===== config.mk =====
export PLATFORM = asap7
export DESIGN_NAME = uart_rx_cfg
export DESIGN_NICKNAME = d
export VERILOG_FILES = /design/src/rtl/uart_pkg.sv /design/src/rtl/uart_rx_bit_timer.sv /design/src/rtl/uart_rx_cfg.sv
export SDC_FILE = /design/constraint.sdc
export NUM_CORES = 1
export LEC_CHECK = 0
export BUFFER_PORTS_ARGS = -buffer_cell BUFx3_ASAP7_75t_R
export CAP_MARGIN = 20
export CORE_MARGIN = 2
export CORE_UTILIZATION = 55
export CORNER = BC
export CTS_BUF_LIST = BUFx16f_ASAP7_75t_R
export DETAILED_ROUTE_END_ITERATION = 16
export PLACE_DENSITY = 0.78
export REMOVE_ABC_BUFFERS = 1
export SLEW_MARGIN = 30
export SYNTH_ARGS = -nofsm -noshare
export SYNTH_HDL_FRONTEND = slang
export SYNTH_SLANG_ARGS = --single-unit

===== constraint.sdc =====
# times in ps, capacitances in fF
create_clock -name clk -period 400 [get_ports clk]
set_input_delay 40 -clock clk [delete_from_list [all_inputs] [get_ports clk]]
set_output_delay 40 -clock clk [all_outputs]
set_load 2 [all_outputs]

===== src/rtl/uart_pkg.sv =====
// Shared definitions for the configurable UART receiver.
// Optional feature macro: UART_RX_PARITY_EN (adds the PARITY state).
package uart_pkg;

    localparam int unsigned MIN_SYMBOL_WIDTH = 4;

    localparam logic PARITY_MODE_EVEN = 1'b0;
    localparam logic PARITY_MODE_ODD  = 1'b1;

    typedef enum logic [2:0] {
        IDLE      = 3'd0,
        START     = 3'd1,
        DATA      = 3'd2,
`ifdef UART_RX_PARITY_EN
        PARITY    = 3'd3,
`endif
        STOP      = 3'd4,
        WAIT_HIGH = 3'd5
    } rx_state_t;

    // Clocks per bit actually used: symbol_width clamped to the minimum.
    function automatic logic [15:0] eff_width(input logic [15:0] sw);
        return (sw < 16'(MIN_SYMBOL_WIDTH)) ? 16'(MIN_SYMBOL_WIDTH) : sw;
    endfunction

endpackage


===== src/rtl/uart_rx_bit_timer.sv =====
// Bit timer: latches the per-frame bit width and flags half-bit and
// full-bit points relative to the last load/clear.
module uart_rx_bit_timer
    import uart_pkg::*;
(
    input  logic        clk,
    input  logic        rst,
    input  logic        load,
    input  logic        clear,
    input  logic [15:0] symbol_width,
    output logic        half_tick,
    output logic        full_tick
);

    logic [15:0] n_lat;
    logic [15:0] cnt;

    assign half_tick = (cnt == ((n_lat >> 1) - 16'd1));
    assign full_tick = (cnt == (n_lat - 16'd1));

    // Latch N at frame start; restart the count whenever a tick is consumed.
    always_ff @(posedge clk or posedge rst) begin
        if (rst) begin
            n_lat <= 16'(MIN_SYMBOL_WIDTH);
            cnt   <= '0;
        end else if (load) begin
            n_lat <= eff_width(symbol_width);
            cnt   <= '0;
        end else if (clear) begin
            cnt   <= '0;
        end else begin
            cnt   <= cnt + 16'd1;
        end
    end

endmodule


===== src/rtl/uart_rx_cfg.sv =====
// Configurable UART receiver with start-glitch rejection, frame error
// detection and break (WAIT_HIGH) handling.
// Optional feature macro: UART_RX_PARITY_EN (one parity bit after data).
module uart_rx_cfg
    import uart_pkg::*;
#(
    parameter int DATA_W     = 8,
    parameter int STOP_BITS  = 1,
    parameter int PARITY_ODD = 0
) (
    input  logic              clk,
    input  logic              rst,
    input  logic [15:0]       symbol_width,
    input  logic              rx,
    output logic              recv_req,
    output logic [DATA_W-1:0] d_out,
    output logic              frame_err,
    output logic              parity_err
);

    localparam logic [3:0] DATA_LAST = 4'(DATA_W - 1);
    localparam logic [3:0] STOP_LAST = 4'(STOP_BITS - 1);

    if (DATA_W < 5 || DATA_W > 9 || STOP_BITS < 1 || STOP_BITS > 2 ||
        (PARITY_ODD != 0 && PARITY_ODD != 1)) begin : g_bad_cfg
        $error("uart_rx_cfg: unsupported parameter combination");
    end

    logic              rx_meta;
    logic              rxs;
    rx_state_t         state;
    logic [3:0]        bit_cnt;
    logic [DATA_W-1:0] shreg;
    logic              ferr_acc;
    logic              stop_bad;
    logic              load;
    logic              clear;
    logic              half_tick;
    logic              full_tick;
`ifdef UART_RX_PARITY_EN
    logic              par_acc;
    logic              par_bad;
`endif

    // Two-flop synchroniser; idles high so reset never looks like a start bit.
    always_ff @(posedge clk or posedge rst) begin
        if (rst) begin
            rx_meta <= 1'b1;
            rxs     <= 1'b1;
        end else begin
            rx_meta <= rx;
            rxs     <= rx_meta;
        end
    end

    assign load     = (state == IDLE) && !rxs;
    assign stop_bad = ferr_acc | ~rxs;

    // Restart the bit timer whenever the FSM consumes a sample point.
    always_comb begin
        clear = 1'b0;
        case (state)
            START:       clear = half_tick;
            DATA, STOP:  clear = full_tick;
`ifdef UART_RX_PARITY_EN
            PARITY:      clear = full_tick;
`endif
            default:     clear = 1'b0;
        endcase
    end

    uart_rx_bit_timer u_timer (
        .clk          (clk),
        .rst          (rst),
        .load         (load),
        .clear        (clear),
        .symbol_width (symbol_width),
        .half_tick    (half_tick),
        .full_tick    (full_tick)
    );

`ifndef UART_RX_PARITY_EN
    assign parity_err = 1'b0;
`endif

    // Receive FSM with registered strobe, data and error outputs.
    always_ff @(posedge clk or posedge rst) begin
        if (rst) begin
            state      <= IDLE;
            bit_cnt    <= '0;
            shreg      <= '0;
            ferr_acc   <= 1'b0;
            recv_req   <= 1'b0;
            d_out      <= '0;
            frame_err  <= 1'b0;
`ifdef UART_RX_PARITY_EN
            par_acc    <= 1'b0;
            par_bad    <= 1'b0;
            parity_err <= 1'b0;
`endif
        end else begin
            recv_req   <= 1'b0;
            frame_err  <= 1'b0;
`ifdef UART_RX_PARITY_EN
            parity_err <= 1'b0;
`endif
            case (state)
                IDLE: begin
                    if (!rxs) begin
                        state    <= START;
                        bit_cnt  <= '0;
                        ferr_acc <= 1'b0;
`ifdef UART_RX_PARITY_EN
                        // Odd mode seeds with 1 so a correct frame folds to 0.
                        par_acc  <= PARITY_ODD[0];
                        par_bad  <= 1'b0;
`endif
                    end
                end
                START: begin
                    if (half_tick) begin
                        state <= rxs ? IDLE : DATA;
                    end
                end
                DATA: begin
                    if (full_tick) begin
                        shreg <= {rxs, shreg[DATA_W-1:1]};
`ifdef UART_RX_PARITY_EN
                        par_acc <= par_acc ^ rxs;
`endif
                        if (bit_cnt == DATA_LAST) begin
                            bit_cnt <= '0;
`ifdef UART_RX_PARITY_EN
                            state   <= PARITY;
`else
                            state   <= STOP;
`endif
                        end else begin
                            bit_cnt <= bit_cnt + 4'd1;
                        end
                    end
                end
`ifdef UART_RX_PARITY_EN
                PARITY: begin
                    if (full_tick) begin
                        par_bad <= par_acc ^ rxs;
                        state   <= STOP;
                    end
                end
`endif
                STOP: begin
                    if (full_tick) begin
                        if (bit_cnt == STOP_LAST) begin
                            recv_req   <= 1'b1;
                            d_out      <= shreg;
                            frame_err  <= stop_bad;
`ifdef UART_RX_PARITY_EN
                            parity_err <= par_bad;
`endif
                            state      <= stop_bad ? WAIT_HIGH : IDLE;
                        end else begin
                            ferr_acc <= stop_bad;
                            bit_cnt  <= bit_cnt + 4'd1;
                        end
                    end
                end
                WAIT_HIGH: begin
                    if (rxs) begin
                        state <= IDLE;
                    end
                end
                default: state <= IDLE;
            endcase
        end
    end

endmodule

===== asap7_excerpts/config.mk =====
# Excerpt of asap7/config.mk
# A value set with ?= is a default, which the design's own settings replace.
export DONT_USE_CELLS          = *x1p*_ASAP7* *xp*_ASAP7*
export DONT_USE_CELLS          += SDF* ICG*
export IO_PLACER_H             ?= M4
export IO_PLACER_V             ?= M5
export MIN_ROUTING_LAYER       ?= M2
export MIN_CLK_ROUTING_LAYER   ?= M4
export MAX_ROUTING_LAYER       ?= M7

===== asap7_excerpts/tech.lef =====
# Excerpt of asap7/lef/asap7_tech_1x_201209.lef
LAYER M2
  TYPE ROUTING ;
  DIRECTION HORIZONTAL ;
  WIDTH 0.018 ;
  PITCH 0.045 0.036 ;
END M2
LAYER M3
  TYPE ROUTING ;
  DIRECTION VERTICAL ;
  PITCH 0.036 ;
  WIDTH 0.018 ;
END M3
LAYER M4
  TYPE ROUTING ;
  DIRECTION HORIZONTAL ;
  PITCH 0.048 ;
  WIDTH 0.024 ;
END M4
LAYER M5
  TYPE ROUTING ;
  DIRECTION VERTICAL ;
  PITCH 0.048 ;
  WIDTH 0.024 ;
END M5
LAYER M6
  TYPE ROUTING ;
  DIRECTION HORIZONTAL ;
  PITCH 0.064 ;
  WIDTH 0.032 ;
END M6
LAYER M7
  TYPE ROUTING ;
  DIRECTION VERTICAL ;
  PITCH 0.064 ;
  WIDTH 0.032 ;
  TYPE ROUTING ;
  DIRECTION VERTICAL ;
END M7
# Excerpt of asap7/lef/asap7sc7p5t_28_R_1x_220121a.lef
SITE asap7sc7p5t
  CLASS CORE ;
  SIZE 0.054 BY 0.270 ;
END asap7sc7p5t

===== asap7_excerpts/setRC.tcl =====
# Excerpt of asap7/setRC.tcl
# Resistance in kohm and capacitance in fF, per um of wire. Final timing uses extracted values instead.
set_layer_rc -layer M2 -resistance 4.62311E-02 -capacitance 1.84542E-01
set_layer_rc -layer M3 -resistance 3.63251E-02 -capacitance 1.53955E-01
set_layer_rc -layer M4 -resistance 2.03083E-02 -capacitance 1.89434E-01
set_layer_rc -layer M5 -resistance 1.93005E-02 -capacitance 1.71593E-01
set_layer_rc -layer M6 -resistance 1.18619E-02 -capacitance 1.76146E-01
set_layer_rc -layer M7 -resistance 1.25311E-02 -capacitance 1.47030E-01
set_wire_rc -signal -resistance 3.23151E-02 -capacitance 1.73323E-01
set_wire_rc -clock -resistance 5.13971E-02 -capacitance 1.44549E-01

===== asap7_excerpts/cells.lib =====
/* Excerpt of the cell library that the flow read, with its values unchanged. It holds, for a
   selection of cell families, the type with the most instances after synthesis (run 1). Some cells
   of the worst setup path after layout (run 1) are included. Delay tables are given for some arcs
   of that path, cut to the rows and columns near its slews and loads. Where several tables fit an
   arc's edges, the slowest sets its delay; tables that set no delay on this path are left out. The
   other tables are samples, cut to their first index points. All files have the units and
   conditions of the first. Everything else is left out. */
/* asap7/lib/NLDM/asap7sc7p5t_AO_RVT_FF_nldm_211120.lib.gz */
library (asap7sc7p5t_AO_RVT_FF_nldm_211120) {
  delay_model : table_lookup;
  capacitive_load_unit (1,ff);
  leakage_power_unit : "1pW";
  time_unit : "1ps";
  voltage_unit : "1V";
  input_threshold_pct_fall : 50;
  input_threshold_pct_rise : 50;
  nom_temperature : 0;
  nom_voltage : 0.77;
  output_threshold_pct_fall : 50;
  output_threshold_pct_rise : 50;
  slew_lower_threshold_pct_fall : 10;
  slew_lower_threshold_pct_rise : 10;
  slew_upper_threshold_pct_fall : 90;
  slew_upper_threshold_pct_rise : 90;
  operating_conditions (PVT_0P77V_0C) {
    process : 1;
    temperature : 0;
    voltage : 0.77;
  }
  lu_table_template (delay_template_7x7_x1) {
    variable_1 : input_net_transition;
    variable_2 : total_output_net_capacitance;
  }
  cell (AO21x1_ASAP7_75t_R) {
    area : 0.08748;
    pin (Y) {
      direction : output;
      function : "(A1 * A2) + (B)";
      max_capacitance : 46.08;
      timing () {
        related_pin : "B";
        timing_sense : positive_unate;
        timing_type : combinational;
        when : "(!A1 * A2)";
        cell_fall (delay_template_7x7_x1) {
          index_1 ("5, 10, 20, 40");
          index_2 ("0.72, 1.44");
          values ( \
            "14.9859, 17.1689", \
            "16.1007, 18.2854", \
            "18.1893, 20.3957", \
            "21.4145, 23.7052" \
          );
        }
      }
    }
    pin (A1) {
      direction : input;
      capacitance : 0.620008;
    }
    pin (A2) {
      direction : input;
      capacitance : 0.634173;
    }
    pin (B) {
      direction : input;
      capacitance : 0.634463;
    }
  }
}
/* asap7/lib/NLDM/asap7sc7p5t_INVBUF_RVT_FF_nldm_220122.lib.gz */
library (asap7sc7p5t_INVBUF_RVT_FF_nldm_211120) {
  cell (INVx1_ASAP7_75t_R) {
    area : 0.04374;
    leakage_power () {
      value : 32.6162;
    }
    pin (Y) {
      direction : output;
      function : "!A";
      max_capacitance : 46.08;
    }
    pin (A) {
      direction : input;
      capacitance : 0.683716;
    }
  }
}
/* asap7/lib/NLDM/asap7sc7p5t_OA_RVT_FF_nldm_211120.lib.gz */
library (asap7sc7p5t_OA_RVT_FF_nldm_211120) {
  lu_table_template (delay_template_7x7_x1) {
    variable_1 : input_net_transition;
    variable_2 : total_output_net_capacitance;
  }
  cell (OA211x2_ASAP7_75t_R) {
    area : 0.11664;
    pin (Y) {
      direction : output;
      function : "(A1 * B * C) + (A2 * B * C)";
      max_capacitance : 92.16;
      timing () {
        related_pin : "C";
        timing_sense : positive_unate;
        timing_type : combinational;
        when : "(A1 * A2 * B)";
        cell_fall (delay_template_7x7_x1) {
          index_1 ("5, 10");
          index_2 ("11.52, 23.04");
          values ( \
            "42.3958, 56.3538", \
            "43.9349, 57.895" \
          );
        }
      }
    }
    pin (A1) {
      direction : input;
      capacitance : 0.541166;
    }
    pin (A2) {
      direction : input;
      capacitance : 0.570419;
    }
    pin (B) {
      direction : input;
      capacitance : 0.437017;
    }
    pin (C) {
      direction : input;
      capacitance : 0.447261;
    }
  }
}
/* asap7/lib/NLDM/asap7sc7p5t_SIMPLE_RVT_FF_nldm_211120.lib.gz */
library (asap7sc7p5t_SIMPLE_RVT_FF_nldm_250407) {
  lu_table_template (delay_template_7x7) {
    variable_1 : input_net_transition;
    variable_2 : total_output_net_capacitance;
  }
  power_lut_template (power_template_7x7) {
    variable_1 : input_transition_time;
    variable_2 : total_output_net_capacitance;
  }
  cell (AND2x4_ASAP7_75t_R) {
    area : 0.1458;
    pin (Y) {
      direction : output;
      function : "(A * B)";
      max_capacitance : 184.32;
      timing () {
        related_pin : "A";
        timing_sense : positive_unate;
        timing_type : combinational;
        cell_fall (delay_template_7x7) {
          index_1 ("20, 40, 80");
          index_2 ("2.88, 5.76");
          values ( \
            "19.2737, 21.5035", \
            "24.3851, 26.717", \
            "31.6507, 34.1595" \
          );
        }
      }
    }
    pin (A) {
      direction : input;
      capacitance : 1.12829;
    }
    pin (B) {
      direction : input;
      capacitance : 1.0873;
    }
  }
  cell (AND3x1_ASAP7_75t_R) {
    area : 0.08748;
    cell_leakage_power : 64.4823;
    leakage_power () {
      value : 64.4823;
    }
    pin (Y) {
      direction : output;
      function : "(A * B * C)";
      max_capacitance : 46.08;
    }
    pin (A) {
      direction : input;
      capacitance : 0.653322;
    }
    pin (B) {
      direction : input;
      capacitance : 0.612447;
    }
    pin (C) {
      direction : input;
      capacitance : 0.645417;
    }
  }
  cell (NAND2x1_ASAP7_75t_R) {
    area : 0.08748;
    cell_leakage_power : 73.0228;
    leakage_power () {
      value : 73.0228;
    }
    pin (Y) {
      direction : output;
      function : "(!A) + (!B)";
      max_capacitance : 46.08;
    }
    pin (A) {
      direction : input;
      capacitance : 1.07898;
    }
    pin (B) {
      direction : input;
      capacitance : 1.08055;
    }
  }
  cell (XNOR2x2_ASAP7_75t_R) {
    area : 0.16038;
    cell_leakage_power : 154.365;
    leakage_power () {
      value : 154.365;
    }
    pin (Y) {
      direction : output;
      function : "(A * B) + (!A * !B)";
      max_capacitance : 92.16;
      internal_power () {
        related_pin : "B";
        rise_power (power_template_7x7) {
          index_1 ("5, 10");
          index_2 ("1.44, 2.88");
          values ( \
            "1.28126, 1.30148", \
            "1.26902, 1.28803" \
          );
        }
      }
    }
    pin (A) {
      direction : input;
      capacitance : 1.08224;
    }
    pin (B) {
      direction : input;
      capacitance : 1.01434;
    }
  }
}
/* asap7/lib/NLDM/asap7sc7p5t_SEQ_RVT_FF_nldm_220123.lib */
library (asap7sc7p5t_SEQ_RVT_FF_nldm_220123) {
  lu_table_template (delay_template_7x7) {
    variable_1 : input_net_transition;
    variable_2 : total_output_net_capacitance;
  }
  power_lut_template (passive_power_template_7x1) {
    variable_1 : input_transition_time;
  }
  cell (DFFASRHQNx1_ASAP7_75t_R) {
    area : 0.37908;
    leakage_power () {
      value : 190.671;
    }
    pin (QN) {
      direction : output;
      function : "IQN";
      max_capacitance : 46.08;
      timing () {
        related_pin : "CLK";
        timing_sense : non_unate;
        timing_type : rising_edge;
        cell_rise (delay_template_7x7) {
          index_1 ("5, 10");
          index_2 ("5.76, 11.52, 23.04");
          values ( \
            "55.9834, 72.4464, 103.23", \
            "57.5094, 74.0094, 104.727" \
          );
        }
      }
    }
    pin (CLK) {
      direction : input;
      capacitance : 0.503152;
      internal_power () {
        when : "(!D * !RESETN * !SETN * !QN)";
        rise_power (passive_power_template_7x1) {
          index_1 ("5, 10");
          values ( \
            "0.3345, 0.32966" \
          );
        }
      }
    }
    pin (D) {
      direction : input;
      capacitance : 0.623429;
    }
    pin (RESETN) {
      direction : input;
      capacitance : 0.802909;
    }
    pin (SETN) {
      direction : input;
      capacitance : 1.16446;
    }
    ff (IQN,IQNN) {
      clear : "!SETN";
      clocked_on : "CLK";
      next_state : "!D";
      preset : "!RESETN";
    }
  }
}

=== After elaboration in Yosys (flattened, before gate mapping) ===
Cells that the tools add are included.

* Equal/unequal tests: 15
* Bitwise logic cells: 2
* Order comparisons: 1
* Reduce and logical (&&, ||, !) cells: 12
* Multiplexer cells: 30
* $add $sub $neg: 4

{| class="wikitable"
|+ Operator list
! operator !! count
|-
| two-way mux 16 bit || 3
|-
| == test 16 bit || 2
|-
| two-way mux 3 bit || 8
|-
| two-way mux 4 bit || 5
|-
| adder 16 x 1 -> 16 bit (second input constant) || 1
|-
| < comparator 16 x 3 -> 1 bit (second input constant) || 1
|-
| != test 2 bit (second input constant) || 8
|-
| subtractor 15 x 1 -> 16 bit (second input constant) || 1
|-
| subtractor 16 x 1 -> 16 bit (second input constant) || 1
|-
| one-hot mux 3 bit (5 select lines) || 1
|-
| one-hot mux 4 bit (3 select lines) || 1
|-
| two-way mux 1 bit || 9
|-
| AND reduction 7 bit || 1
|-
| == test 3 bit (second input constant) || 2
|-
| AND reduction 5 bit || 1
|-
| adder 4 x 1 -> 4 bit (second input constant) || 1
|-
| == test 4 x 3 -> 1 bit (second input constant) || 1
|-
| zero test 4 bit || 1
|-
| one-hot mux 1 bit (2 select lines) || 2
|-
| AND reduction 4 bit || 1
|-
| == test 3 x 1 -> 1 bit (second input constant) || 1
|-
| == test 3 x 2 -> 1 bit (second input constant) || 1
|-
| zero test 3 bit || 1
|-
| AND reduction 3 bit || 1
|-
| other kinds (9) || 9
|}

* Register bits after elaboration: 60
* Logic and storage cells: 75

=== Longest topological paths before layout ===
Gate-level depths: netlist (run 1).

* Depth in word-level cells: 6
* Depth in mapped cells: 13
* Mapped depth without buffers: 8

=== Cells and area by module ===
From an unflattened synthesis (run 1), not the netlist that was laid out.

* Cells, all modules: 407
* Area, all modules: 57.431 sq um

{| class="wikitable"
|+ Modules (own cells, without submodules)
! module !! instances !! seq. area each (sq um) !! area each (sq um) !! cells each
|-
| uart_rx_bit_timer || 1 || 12.131 || 35.794 || 258
|-
| uart_rx_cfg || 1 || 10.614 || 21.637 || 149
|}

=== Worst setup path before layout (run 1) ===
OpenSTA, ideal clock, no wires.

* Kind: reg-to-reg
* From: register u_timer.n_lat[2]
* To: register state[0]
* Stages on the path, launching flop included: 12
* Setup slack: 81.3 ps
* Data arrival time: 304.0 ps
* Period minus slack after synthesis: 318.7 ps
* Path through: DFFASRHQNx1 BUFx2 AND4x1 BUFx2 AND4x1 XNOR2x2 OR5x1 OR5x1 AO221x1 BUFx2 NAND2x1 OA21x2

* Longest elaborated chain between the ends: 4

{| class="wikitable"
|+ Ends and longest elaborated chain
! what !! line !! source
|-
| start, declared || uart_rx_bit_timer.sv:15 || <nowiki>logic [15:0] n_lat;</nowiki>
|-
| start signal, assigned || uart_rx_bit_timer.sv:24 || <nowiki>n_lat <= 16'(MIN_SYMBOL_WIDTH);</nowiki>
|-
| start signal, assigned || uart_rx_bit_timer.sv:27 || <nowiki>n_lat <= eff_width(symbol_width);</nowiki>
|-
| subtractor 16 x 1 -> 16 bit or subtractor 15 x 1 -> 16 bit (tied branches) || uart_rx_bit_timer.sv:19, uart_rx_bit_timer.sv:18 ||
|-
| == test 16 bit (on tied branches) || uart_rx_bit_timer.sv:19, uart_rx_bit_timer.sv:18 ||
|-
| != test 2 bit (no line) || - ||
|-
| AND reduction 7 bit (no line) (*) || - ||
|-
| end signal, assigned || uart_rx_cfg.sv:122 || <nowiki>state <= rxs ? IDLE : DATA;</nowiki>
|-
| end signal, assigned || uart_rx_cfg.sv:160 || <nowiki>state <= stop_bad ? WAIT_HIGH : IDLE;</nowiki>
|-
| end, declared || uart_rx_cfg.sv:31 || <nowiki>rx_state_t state;</nowiki>
|}

Mark *: on every way between the ends. The rest lies on a longest branch, timed or not.
A chain may end at the register's enable or synchronous reset.

=== Final worst setup path (run 1) ===
* From: register u_timer.n_lat[3]
* To: register u_timer.cnt[5]

* Longest elaborated chain between the ends: 5

{| class="wikitable"
|+ Ends and longest elaborated chain
! what !! line !! source
|-
| subtractor 16 x 1 -> 16 bit or subtractor 15 x 1 -> 16 bit (tied branches) || uart_rx_bit_timer.sv:19, uart_rx_bit_timer.sv:18 ||
|-
| == test 16 bit (on tied branches) || uart_rx_bit_timer.sv:19, uart_rx_bit_timer.sv:18 ||
|-
| one-hot mux 1 bit (2 select lines) (*) || uart_rx_cfg.sv:62 || <nowiki>case (state)</nowiki>
|-
| two-way mux 16 bit (*) || uart_rx_bit_timer.sv:29 || <nowiki>end else if (clear) begin</nowiki>
|-
| two-way mux 16 bit (*) || uart_rx_bit_timer.sv:26 || <nowiki>end else if (load) begin</nowiki>
|-
| end signal, assigned || uart_rx_bit_timer.sv:32 || <nowiki>cnt <= cnt + 16'd1;</nowiki>
|-
| end, declared || uart_rx_bit_timer.sv:16 || <nowiki>logic [15:0] cnt;</nowiki>
|}

Marks and branches as above.

=== Use of the excerpt's cells after synthesis (run 1) ===
{| class="wikitable"
|+ Cells by type
! cell type !! count !! total area (sq um)
|-
| DFFASRHQNx1 || 60 || 22.745
|-
| XNOR2x2 || 36 || 5.774
|-
| NAND2x1 || 33 || 2.887
|-
| INVx1 || 32 || 1.400
|-
| AND3x1 || 29 || 2.537
|-
| AO21x1 || 7 || 0.612
|-
| AND2x4 || 5 || 0.729
|-
| OA211x2 || 4 || 0.467
|-
| types not in the excerpt (28) || 209 || 22.643
|-
| total || 415 || 59.793
|}

=== Worst setup path after layout (run 1), arc by arc ===
Extracted parasitics: loads include the wires, and delays are computed at the effective capacitance, not at the whole load.

* Kind: reg-to-reg
* Launch clock arrival: 37.6 ps

{| class="wikitable"
|+ Arc by arc
! cell type !! arc !! transitions !! input wire delay (ps) !! input transition (ps) !! fanout !! load (fF) !! arc delay (ps) !! output arrival (ps)
|-
| DFFASRHQNx1 || CLK->QN || rise->rise || 0.0 || 8.9 || 8 || 7.51 || 61.8 || 99.4
|-
| AND4x1 || C->Y || rise->rise || 0.9 || 55.4 || 13 || 10.79 || 56.3 || 156.7
|-
| AND5x1 || D->Y || rise->rise || 2.0 || 72.6 || 1 || 1.12 || 36.6 || 195.3
|-
| XNOR2x2 || B->Y || rise->fall || 0.1 || 15.5 || 2 || 1.27 || 26.5 || 221.9
|-
| AO21x1 || B->Y || fall->fall || 0.1 || 8.0 || 1 || 0.66 || 15.5 || 237.4
|-
| OR5x1 || E->Y || fall->fall || 0.0 || 6.8 || 7 || 5.83 || 48.5 || 286.0
|-
| AO21x1 || B->Y || fall->fall || 0.7 || 38.2 || 1 || 0.60 || 20.7 || 307.3
|-
| OA211x2 || C->Y || fall->fall || 0.0 || 7.1 || 16 || 15.22 || 44.6 || 352.0
|-
| AND2x4 || A->Y || fall->fall || 6.4 || 53.5 || 1 || 0.80 || 25.1 || 383.5
|}

* Data arrival time: 383.6 ps
* Required time: 431.3 ps
* Setup slack: 47.7 ps

==> flow_metrics.tcl, run 1 <==
set metrics [dict create \
    htree_levels 3 \
    finalClockSkew_ps 3.525 \
    initial_utilization_pct 56.21 \
    yosysTopAreaCell "DFFASRHQNx1" \
    synth_area_per_cell_um2 0.1441 \
    hold_ws_ps 13.12 \
    timing.max_cap.violations 0 \
    track_usage_pct 6.300 \
    via_count 3905 \
    grt-ovfl-total 0 \
    yosys-top-cells-count "60 x DFFASRHQNx1, 36 x XNOR2x2, 33 x NAND2x1, 32 x INVx1, 29 x AND3x1" \
    worst_pin_slew_ps 149.6 \
    final_cell_count_no_fill 570 \
    synth_top_cell_area_share_pct 38.04 \
    slew_headroom_pct 53.25 \
    cp_common_cell "AO21x1" \
    cts.sinks 60 \
    m2Wirelength_um 378 \
    startpoint_type "register" \
    hpwlAfterDp_um 805.6 \
    path_clk_slew_ps 9 \
    routedWlPerCell_um 1.863 \
    yosys_warnings 1 \
    criticalPathCategory "register to register" \
    r2r_cells 8 \
    final_nets 508 \
    fin_tns_setup_ps 0 \
    portBuffers 28 \
    placementRows 38 \
    syn_inst 415 \
    slowest_stage "DFFASRHQNx1" \
    power.total_mw 1.297 \
    arrival_ps 384 \
    drt-pass1-iter-count 3 \
    m3_wirelength_um 579 \
    post-cts-setup-buffers 0 \
    worst-path-buf-inv 0 \
    cp_top_family "simple AND/OR/NAND/NOR gates" \
    worst_ep_required_time_ps 431 \
    path_cells "AND4x1, AND5x1, XNOR2x2, AO21x1, OR5x1, AO21x1, OA211x2, AND2x4" \
    grt_max_degree 61 \
    drv_slew 0 \
    rsz0062_at_grt "no" \
    core_um2 106.4 \
    cts_root_buffer "BUFx16f" \
    synth_cell_types 36 \
    post-route-drc-count 0 \
    ys_seq_area_share_pct 38.04 \
    yosysMostFrequentCell "DFFASRHQNx1" \
    numCtsBuffers 9 \
    cts_buffer_depth 2 \
    worstHoldStart "symbol_width[0]" \
    hold_path_class "input port to register" \
    io_pins 30 \
    synth_area_um2 59.79 \
    fin_util_pct 64.27 \
    hold_viol 0 \
    critPathMaxStageDelay_ps 62 \
    finalCriticalPeriod_ps 352.3 \
    diodes 0 \
    vias_per_cell 6.851 \
    dr_wl_m4_um 75 \
    pre_cts_ws_ps 58.03 \
    fmax_mhz 2839 \
    peakVddDrop_uv 5189 \
    drt-total-wl_um 1062 \
    die_h_um 14.43 \
    drive_gt1_share_pct 35.22 \
    outcome "finished, final reports clean" \
    power_density_nw_per_um2 18970 \
    min_period_over_period_pct 88.07 \
    place_inst 553 \
    ys_ff_latch 60 \
    worst-path-stages 8 \
    timing.rr.end "u_timer.cnt[5]" \
    stdcell_area_um2 68.37 \
    ys.flop_type "DFFASRHQNx1" \
    worst_setup_path_end_kind "register" \
    fp.dieArea_um2 208.1 \
    drt_iter0_drc 129 \
    grt_pass1_wl_um 1756 \
    cts_tree "built" \
    async_flop_share_pct 100.0 \
    drtAntennaViolNets 0 \
    setup_violations 0 \
    gp_congestion 0.5494 \
    p_leak_nw 38.52 \
    critical_path.max_fanout 16 \
    endpoint "u_timer.cnt[5]" \
    grt_pass1_vias 3713 \
    worst_slack_ps 47.70 \
    clk_latency_ps 38 \
    cp-startpoint "u_timer.n_lat[3]" \
    ff2ff_setup_slack_ps 48 \
    yosys-top-cells-area "DFFASRHQNx1 38%, XNOR2x2 9.7%, AOI21x1 4.9%, NAND2x1 4.8%, XOR2x2 4.8%" \
    die_x_um 14.43 \
    area_delta_synth_final_pct 14.34 \
    timing.rr.start "u_timer.n_lat[3]" \
    placed_cell_area_um2 64.90 \
]
placed cells by master (no fill, tap or decap), types with 2 or more instances in the layout:
| cell | instances |
|---|---|
| BUFx3 | 31 |
| BUFx16f | 9 |
| OR5x1 | 8 |
| AO22x1 | 2 |
| OAI21x1 | 8 |
| NAND2x1 | 33 |
| TIEHIx1 | 60 |
| OR3x1 | 15 |
| INVx4 | 3 |
| NOR3x1 | 3 |
| AO21x1 | 7 |
| OR2x2 | 11 |
| AND5x2 | 2 |
| OA21x2 | 20 |
| DFFASRHQNx1 | 60 |
| AND3x2 | 5 |
| XNOR2x2 | 36 |
| AND5x1 | 5 |
| INVx2 | 3 |
| AOI21x1 | 25 |
| AND3x1 | 29 |
| OA211x2 | 4 |
| NOR2x1 | 6 |
| INVx1 | 32 |
| AND4x1 | 13 |
| AND2x2 | 23 |
| XOR2x2 | 18 |
| OR4x1 | 9 |
| AND2x4 | 5 |
routing by layer:
layer	up-vias	global-route usage (%)	share of wire, %
M5	0	1.949	2.7
M3	169	13.68	55
M1	1495	-	-
M4	20	2.111	7.1
M6	0	0	0
M2	2221	12.78	36
M7	-	0	0
cell type report:
type,count,area (um^2)
tap,76,2.216
clock inverter,7,0.5103
inverter,32,1.400
fill,548,38.01
multi-input combinational,292,33.01
tie,61,2.668
clock buffer,9,2.887
sequential,60,22.74
timing repair buffer,33,2.931
cell families after synthesis:
kind of cell	Yosys count	synth area share [%]
xor gates and xnor gates	54	14.48
buffers and inverters	61	6.608
AOI/OAI and AO/OA	70	13.19
other	2	0.1463
DFF	60	38.04
and+or+nand+nor	168	27.53
timing repair:
action,CTS,global route
hold buffers,0,1
endpoints found under the hold margin,0,1
resized for setup,0,0
setup endpoints to repair,0,0
report_power, final:
group          switching (mW)  leakage, nW  internal [mW]  total (mW)
Clock                   0.115         3.28          0.211       0.327
Sequential              0.112         6.50          0.244       0.356
Combinational           0.256         28.7          0.358       0.614
sequential cells by signal (all words and copies together), names as in the netlist:
name           cells
state              3
ferr_acc           1
bit_cnt            4
rx_meta            1
recv_req           1
u_timer.n_lat     16
d_out              8
rxs                1
u_timer.cnt       16
frame_err          1
shreg              8
worst min path at each step:
| stage | to | slack, ps | cells after the start |
|---|---|---|---|
| after floorplan | rx_meta | 30 | 0 |
| after global routing | rx_meta | 12 | 2 |
| after global placement | rxs | 31 | 1 |
| final | u_timer.n_lat[0] | 13 | 2 |
| after detailed placement | rxs | 31 | 1 |
| after CTS | rx_meta | 0.2 | 1 |
(Power assumes the default switching activity.)
==> inputs of run 2 (changes only) <==
Settings changed: CELL_PAD_IN_SITES_DETAIL_PLACEMENT set to 0, CELL_PAD_IN_SITES_GLOBAL_PLACEMENT set to 2, CORE_UTILIZATION 55 to 42, PLACE_DENSITY 0.78 to 0.85.
==> flow_metrics.tcl, run 2 (synthesized netlist as in run 1, its figures left out) <==
set metrics [dict create \
    slew_headroom_pct 47.12 \
    hold_path_class "input port to register" \
    p_sw_uw 480.1 \
    finalCriticalPeriod_ps 352.3 \
    cts_root_buffer "BUFx16f" \
    power_frac_comb_pct 47.1 \
    cts_tree "built" \
    core_um2 137.3 \
    pwr-share-seq_pct 27.5 \
    slowest_stage "DFFASRHQNx1" \
    grt_max_degree 44 \
    hpwlAfterDp_um 813.8 \
    startpoint_type "register" \
    worst_setup_path_end_kind "register" \
    path_cells "AND4x1, AND5x1, XNOR2x2, AO21x1, OR5x1, AO21x1, OA211x2, AND2x4" \
    routedWlPerCell_um 1.821 \
    final_cell_count_no_fill 580 \
    drv_slew 0 \
    drtAntennaViolNets 0 \
    grt_pass1_vias 3627 \
    intPower_uw 814.0 \
    netSwitchingFraction_pct 37.10 \
    io_pins 30 \
    fmax_mhz 2838 \
    clkPwrFrac_pct 25.3 \
    vias_per_cell 6.455 \
    outcome "finished, final reports clean" \
    hold_viol 0 \
    die_h_um 15.93 \
    power_density_nw_per_um2 18860 \
    cts.sinks 60 \
    worst-path-buf-inv 0 \
    placementRows 43 \
    drt_iter0_drc 109 \
    portBuffers 28 \
    post-cts-setup-buffers 0 \
    cp_top_family "simple AND/OR/NAND/NOR gates" \
    final_cell_mix "60 x DFFASRHQNx1, 60 x TIEHIx1, 36 x XNOR2x2" \
    largestRegisters "u_timer.cnt (16), u_timer.n_lat (16)" \
    fin_tns_setup_ps 0 \
    n_fill_cell 717 \
    fp.dieArea_um2 253.8 \
    worst_slack_ps 47.68 \
    grt-ovfl-total 0 \
    setup_violations 0 \
    diodes 0 \
    power.total_mw 1.294 \
    cts_buffer_depth 2 \
    min_period_over_period_pct 88.08 \
    gp_congestion 0.5394 \
    rsz0062_at_grt "no" \
    pre_cts_ws_ps 56.02 \
    drt-total-wl_um 1056 \
    worst_ep_required_time_ps 431 \
    peakVddDrop_uv 4235 \
    criticalPathCategory "register to register" \
    worst_pin_slew_ps 169.2 \
    place_inst 563 \
    clk_latency_ps 39 \
    multiInputGateArea_um2 33.01 \
    fin_util_pct 49.98 \
    final_nets 508 \
    critPathMaxStageDelay_ps 61 \
    drive_gt1_share_pct 35.43 \
    htree_levels 3 \
    die_x_um 15.93 \
    drt-pass1-iter-count 3 \
    timing.max_cap.violations 0 \
    arrival_ps 384 \
    numCtsBuffers 9 \
    critical_path.max_fanout 16 \
    initial_utilization_pct 43.55 \
    area_delta_synth_final_pct 14.78 \
    path_clk_slew_ps 9 \
    grt_pass1_wl_um 1758 \
    finalClockSkew_ps 5.502 \
    post-route-drc-count 0 \
    p_leak_nw 38.48 \
    ff_latch_area_um2 22.74 \
    via_count 3744 \
    track_usage_pct 5.404 \
    cp_common_cell "AO21x1" \
]
run 2: layer usage:
| metal | track usage (%) | wire (um) |
|---|---|---|
| M2 | 11.16 | 404 |
| M3 | 11.25 | 550 |
| M4 | 1.889 | 62 |
| M5 | 1.967 | 39 |
| M6 | 0 | 0 |
| M7 | 0 | 0 |
run 2: cell type report:
cell class,count,share of cell area [%]
multi-input cells,292,48.10
clock buffers,9,4.206
repair buffers,33,4.185
well taps,86,3.654
flip-flops and latches,60,33.14
tie cells,61,3.888
clock inverters,7,0.7648
inverters,32,2.061
run 2: what timing repair did:
item,CTS,global route
hold buffers,1,0
gates resized for setup,0,0
hold endpoints to repair,1,0
run 2: final timing paths:
path	cells past startpoint	to	start	slack, ps
max in group asynchronous	2	u_timer.n_lat[2]	rst	295
max	8	u_timer.cnt[1]	u_timer.n_lat[3]	48
max reg2reg	8	u_timer.cnt[1]	u_timer.n_lat[3]	48
min reg2reg	1	rxs	rx_meta	32
min	2	rx_meta	rx	12
min in group asynchronous	2	shreg[1]	rst	25
run 2: power by group through the flow:
stage	logic [mW]	registers, mW	clock network, mW
floorplan	0.542	0.355	0
global placement	0.606	0.359	0
detailed placement	0.609	0.360	0
CTS	0.611	0.357	0.330
global route	0.636	0.363	0.339
finish	0.610	0.356	0.328
run 2: metrics by stage:
| stage | cell area (um^2) | hold slack (ps) |
|---|---|---|
| after global placement | 65.14 | 30.99 |
| after floorplan | 59.82 | 30.03 |
| final | 68.63 | 11.96 |
| after CTS | 68.63 | 8.016 |
| after global routing | 68.63 | 9.832 |
| after detailed placement | 65.14 | 31.61 |
==> inputs of run 3 (changes only) <==
--- a/config.mk
+++ b/config.mk
@@ -11,2 +11,3 @@
 export CELL_PAD_IN_SITES_GLOBAL_PLACEMENT = 2
+export CORE_ASPECT_RATIO = 0.6
 export CORE_MARGIN = 2
@@ -16,3 +17,3 @@
 export DETAILED_ROUTE_END_ITERATION = 16
-export PLACE_DENSITY = 0.85
+export PLACE_DENSITY_LB_ADDON = 0.1
 export REMOVE_ABC_BUFFERS = 1
--- a/constraint.sdc
+++ b/constraint.sdc
@@ -4,2 +4,2 @@
 set_output_delay 40 -clock clk [all_outputs]
-set_load 2 [all_outputs]
+set_load 5 [all_outputs]
==> flow_metrics.tcl, run 3 (synthesized netlist as in run 1, its figures left out) <==
set metrics [dict create \
    outcome "finished, final reports clean" \
    drt_iter0_drc 80 \
    p_leak_nw 38.55 \
    dr_wl_m4_um 80 \
    io_pins 30 \
    fin_tns_setup_ps 0 \
    fmax_mhz 2876 \
    criticalPathCategory "register to register" \
    track_usage_pct 5.610 \
    finalCriticalPeriod_ps 347.7 \
    cts_tree "built" \
    critPathMaxStageDelay_ps 69 \
    fin_util_pct 49.84 \
    largestRegisters "u_timer.cnt (16), u_timer.n_lat (16)" \
    fp.dieArea_um2 256.9 \
    cts_root_buffer "BUFx16f" \
    m2Wirelength_um 600 \
    grt_pass1_vias 3484 \
    placementRows 33 \
    worst_ep_required_time_ps 432 \
    die_x_um 19.40 \
    gp_congestion 0.5534 \
    setup_violations 0 \
    rsz0062_at_grt "no" \
    timing.rr.end "u_timer.cnt[12]" \
    drt-total-wl_um 1173 \
    slew_headroom_pct 56.43 \
    portBuffers 28 \
    hold_end "u_timer.n_lat[0]" \
    grt_max_degree 39 \
    routedWlPerCell_um 2.091 \
    clk_latency_ps 38 \
    arrival_ps 380 \
    power_density_nw_per_um2 19130 \
    hpwlAfterDp_um 877.8 \
    cts.sinks 60 \
    peakVddDrop_uv 4536 \
    diodes 0 \
    hold_path_class "input port to register" \
    placed_cell_area_um2 64.74 \
    htree_levels 3 \
    initial_utilization_pct 43.76 \
    drt-pass1-iter-count 3 \
    die_h_um 13.24 \
    r2r_cells 8 \
    drive_gt1_share_pct 35.35 \
    grt_pass1_wl_um 1855 \
    vias_per_cell 6.979 \
    final_cell_mix "60 x DFFASRHQNx1, 60 x TIEHIx1, 36 x XNOR2x2" \
    post-route-drc-count 0 \
    stdcell_area_um2 68.10 \
    slowest_stage "DFFASRHQNx1" \
    finalClockSkew_ps 3.614 \
    drv_slew 0 \
    cts_buffer_depth 2 \
    area_delta_synth_final_pct 13.90 \
    post-cts-setup-buffers 0 \
    grt-ovfl-total 0 \
    whs_path_depth 2 \
    hold_viol 0 \
    cp_common_cell "OR5x1" \
    startpoint_type "register" \
    via_count 3915 \
    path_clk_slew_ps 8 \
    final_nets 510 \
    worstHoldStart "symbol_width[0]" \
    pre_cts_ws_ps 60.46 \
    worst_setup_path_end_kind "register" \
    numCtsBuffers 9 \
    timing.max_cap.violations 0 \
    min_period_over_period_pct 86.94 \
    path_cells "AND5x2, AND3x1, XNOR2x2, OR5x1, OR5x1, AO21x1, OA211x2, AND2x4" \
    ff2ff_setup_slack_ps 52 \
    timing.rr.start "u_timer.n_lat[2]" \
    worst_pin_slew_ps 139.4 \
    worst_slack_ps 52.25 \
    drtAntennaViolNets 0 \
    m3_wirelength_um 469 \
    core_um2 136.6 \
    critical_path.max_fanout 16 \
]
## run 3: cell count changes in the layout (fill, tap and decap cells not counted), sizes merged
cell	change
BUF	+2
INV	-1
## run 3: repair_timing
item | in CTS | in global routing
hold endpoints to repair | 0 | 1
hold buffers | 0 | 1
resized for setup | 0 | 0
## run 3: per-stage QoR
stage	instances	hold WS [ps]	total power, mW
after floorplan	445	30.03	0.8973
after global placement	545	31.72	0.9778
after detailed placement	545	31.74	0.9800
after CTS	560	0.02747	1.306
after global routing	561	11.98	1.347
final	561	14.18	1.302
## run 3: worst max-delay path by stage
stage                startpoint         endpoint
2_1_floorplan  u_timer.n_lat[2]  u_timer.cnt[12]
3_3_place_gp   u_timer.n_lat[6]   u_timer.cnt[1]
3_5_place_dp   u_timer.n_lat[1]   u_timer.cnt[1]
4_1_cts        u_timer.n_lat[2]   u_timer.cnt[1]
5_1_grt        u_timer.n_lat[6]  u_timer.cnt[12]
6_report       u_timer.n_lat[2]  u_timer.cnt[12]
## run 3: power by group
part           switching [mW]  total, mW  internal, mW
Sequential              0.109      0.353         0.244
Combinational           0.264      0.626         0.361
Clock                   0.114      0.323         0.210
## run 3: worst max-delay path: cells and delay by family, from the launching register on
kind             cells  cell delay, ps
flip-flops           1              69
XOR/XNOR             1              26
AND/OR/NAND/NOR      5             170
AO/OA/AOI/OAI        2              69
## run 3: area by class of cell
class	count	area, um^2
tie cells	61	2.668
clock inverters	6	0.4082
fillers	739	68.54
multi-input cells	292	33.01
flip-flops and latches	60	22.74
well taps	66	1.925
repair buffers	35	3.047
clock buffers	9	2.887
inverters	32	1.414
## run 3: routing by layer
metal | track usage (%) | part of all wire [%]
M2 | 15.57 | 51
M3 | 8.636 | 40
M4 | 2.052 | 6.8
M5 | 1.403 | 1.9
M6 | 0 | 0
M7 | 0 | 0
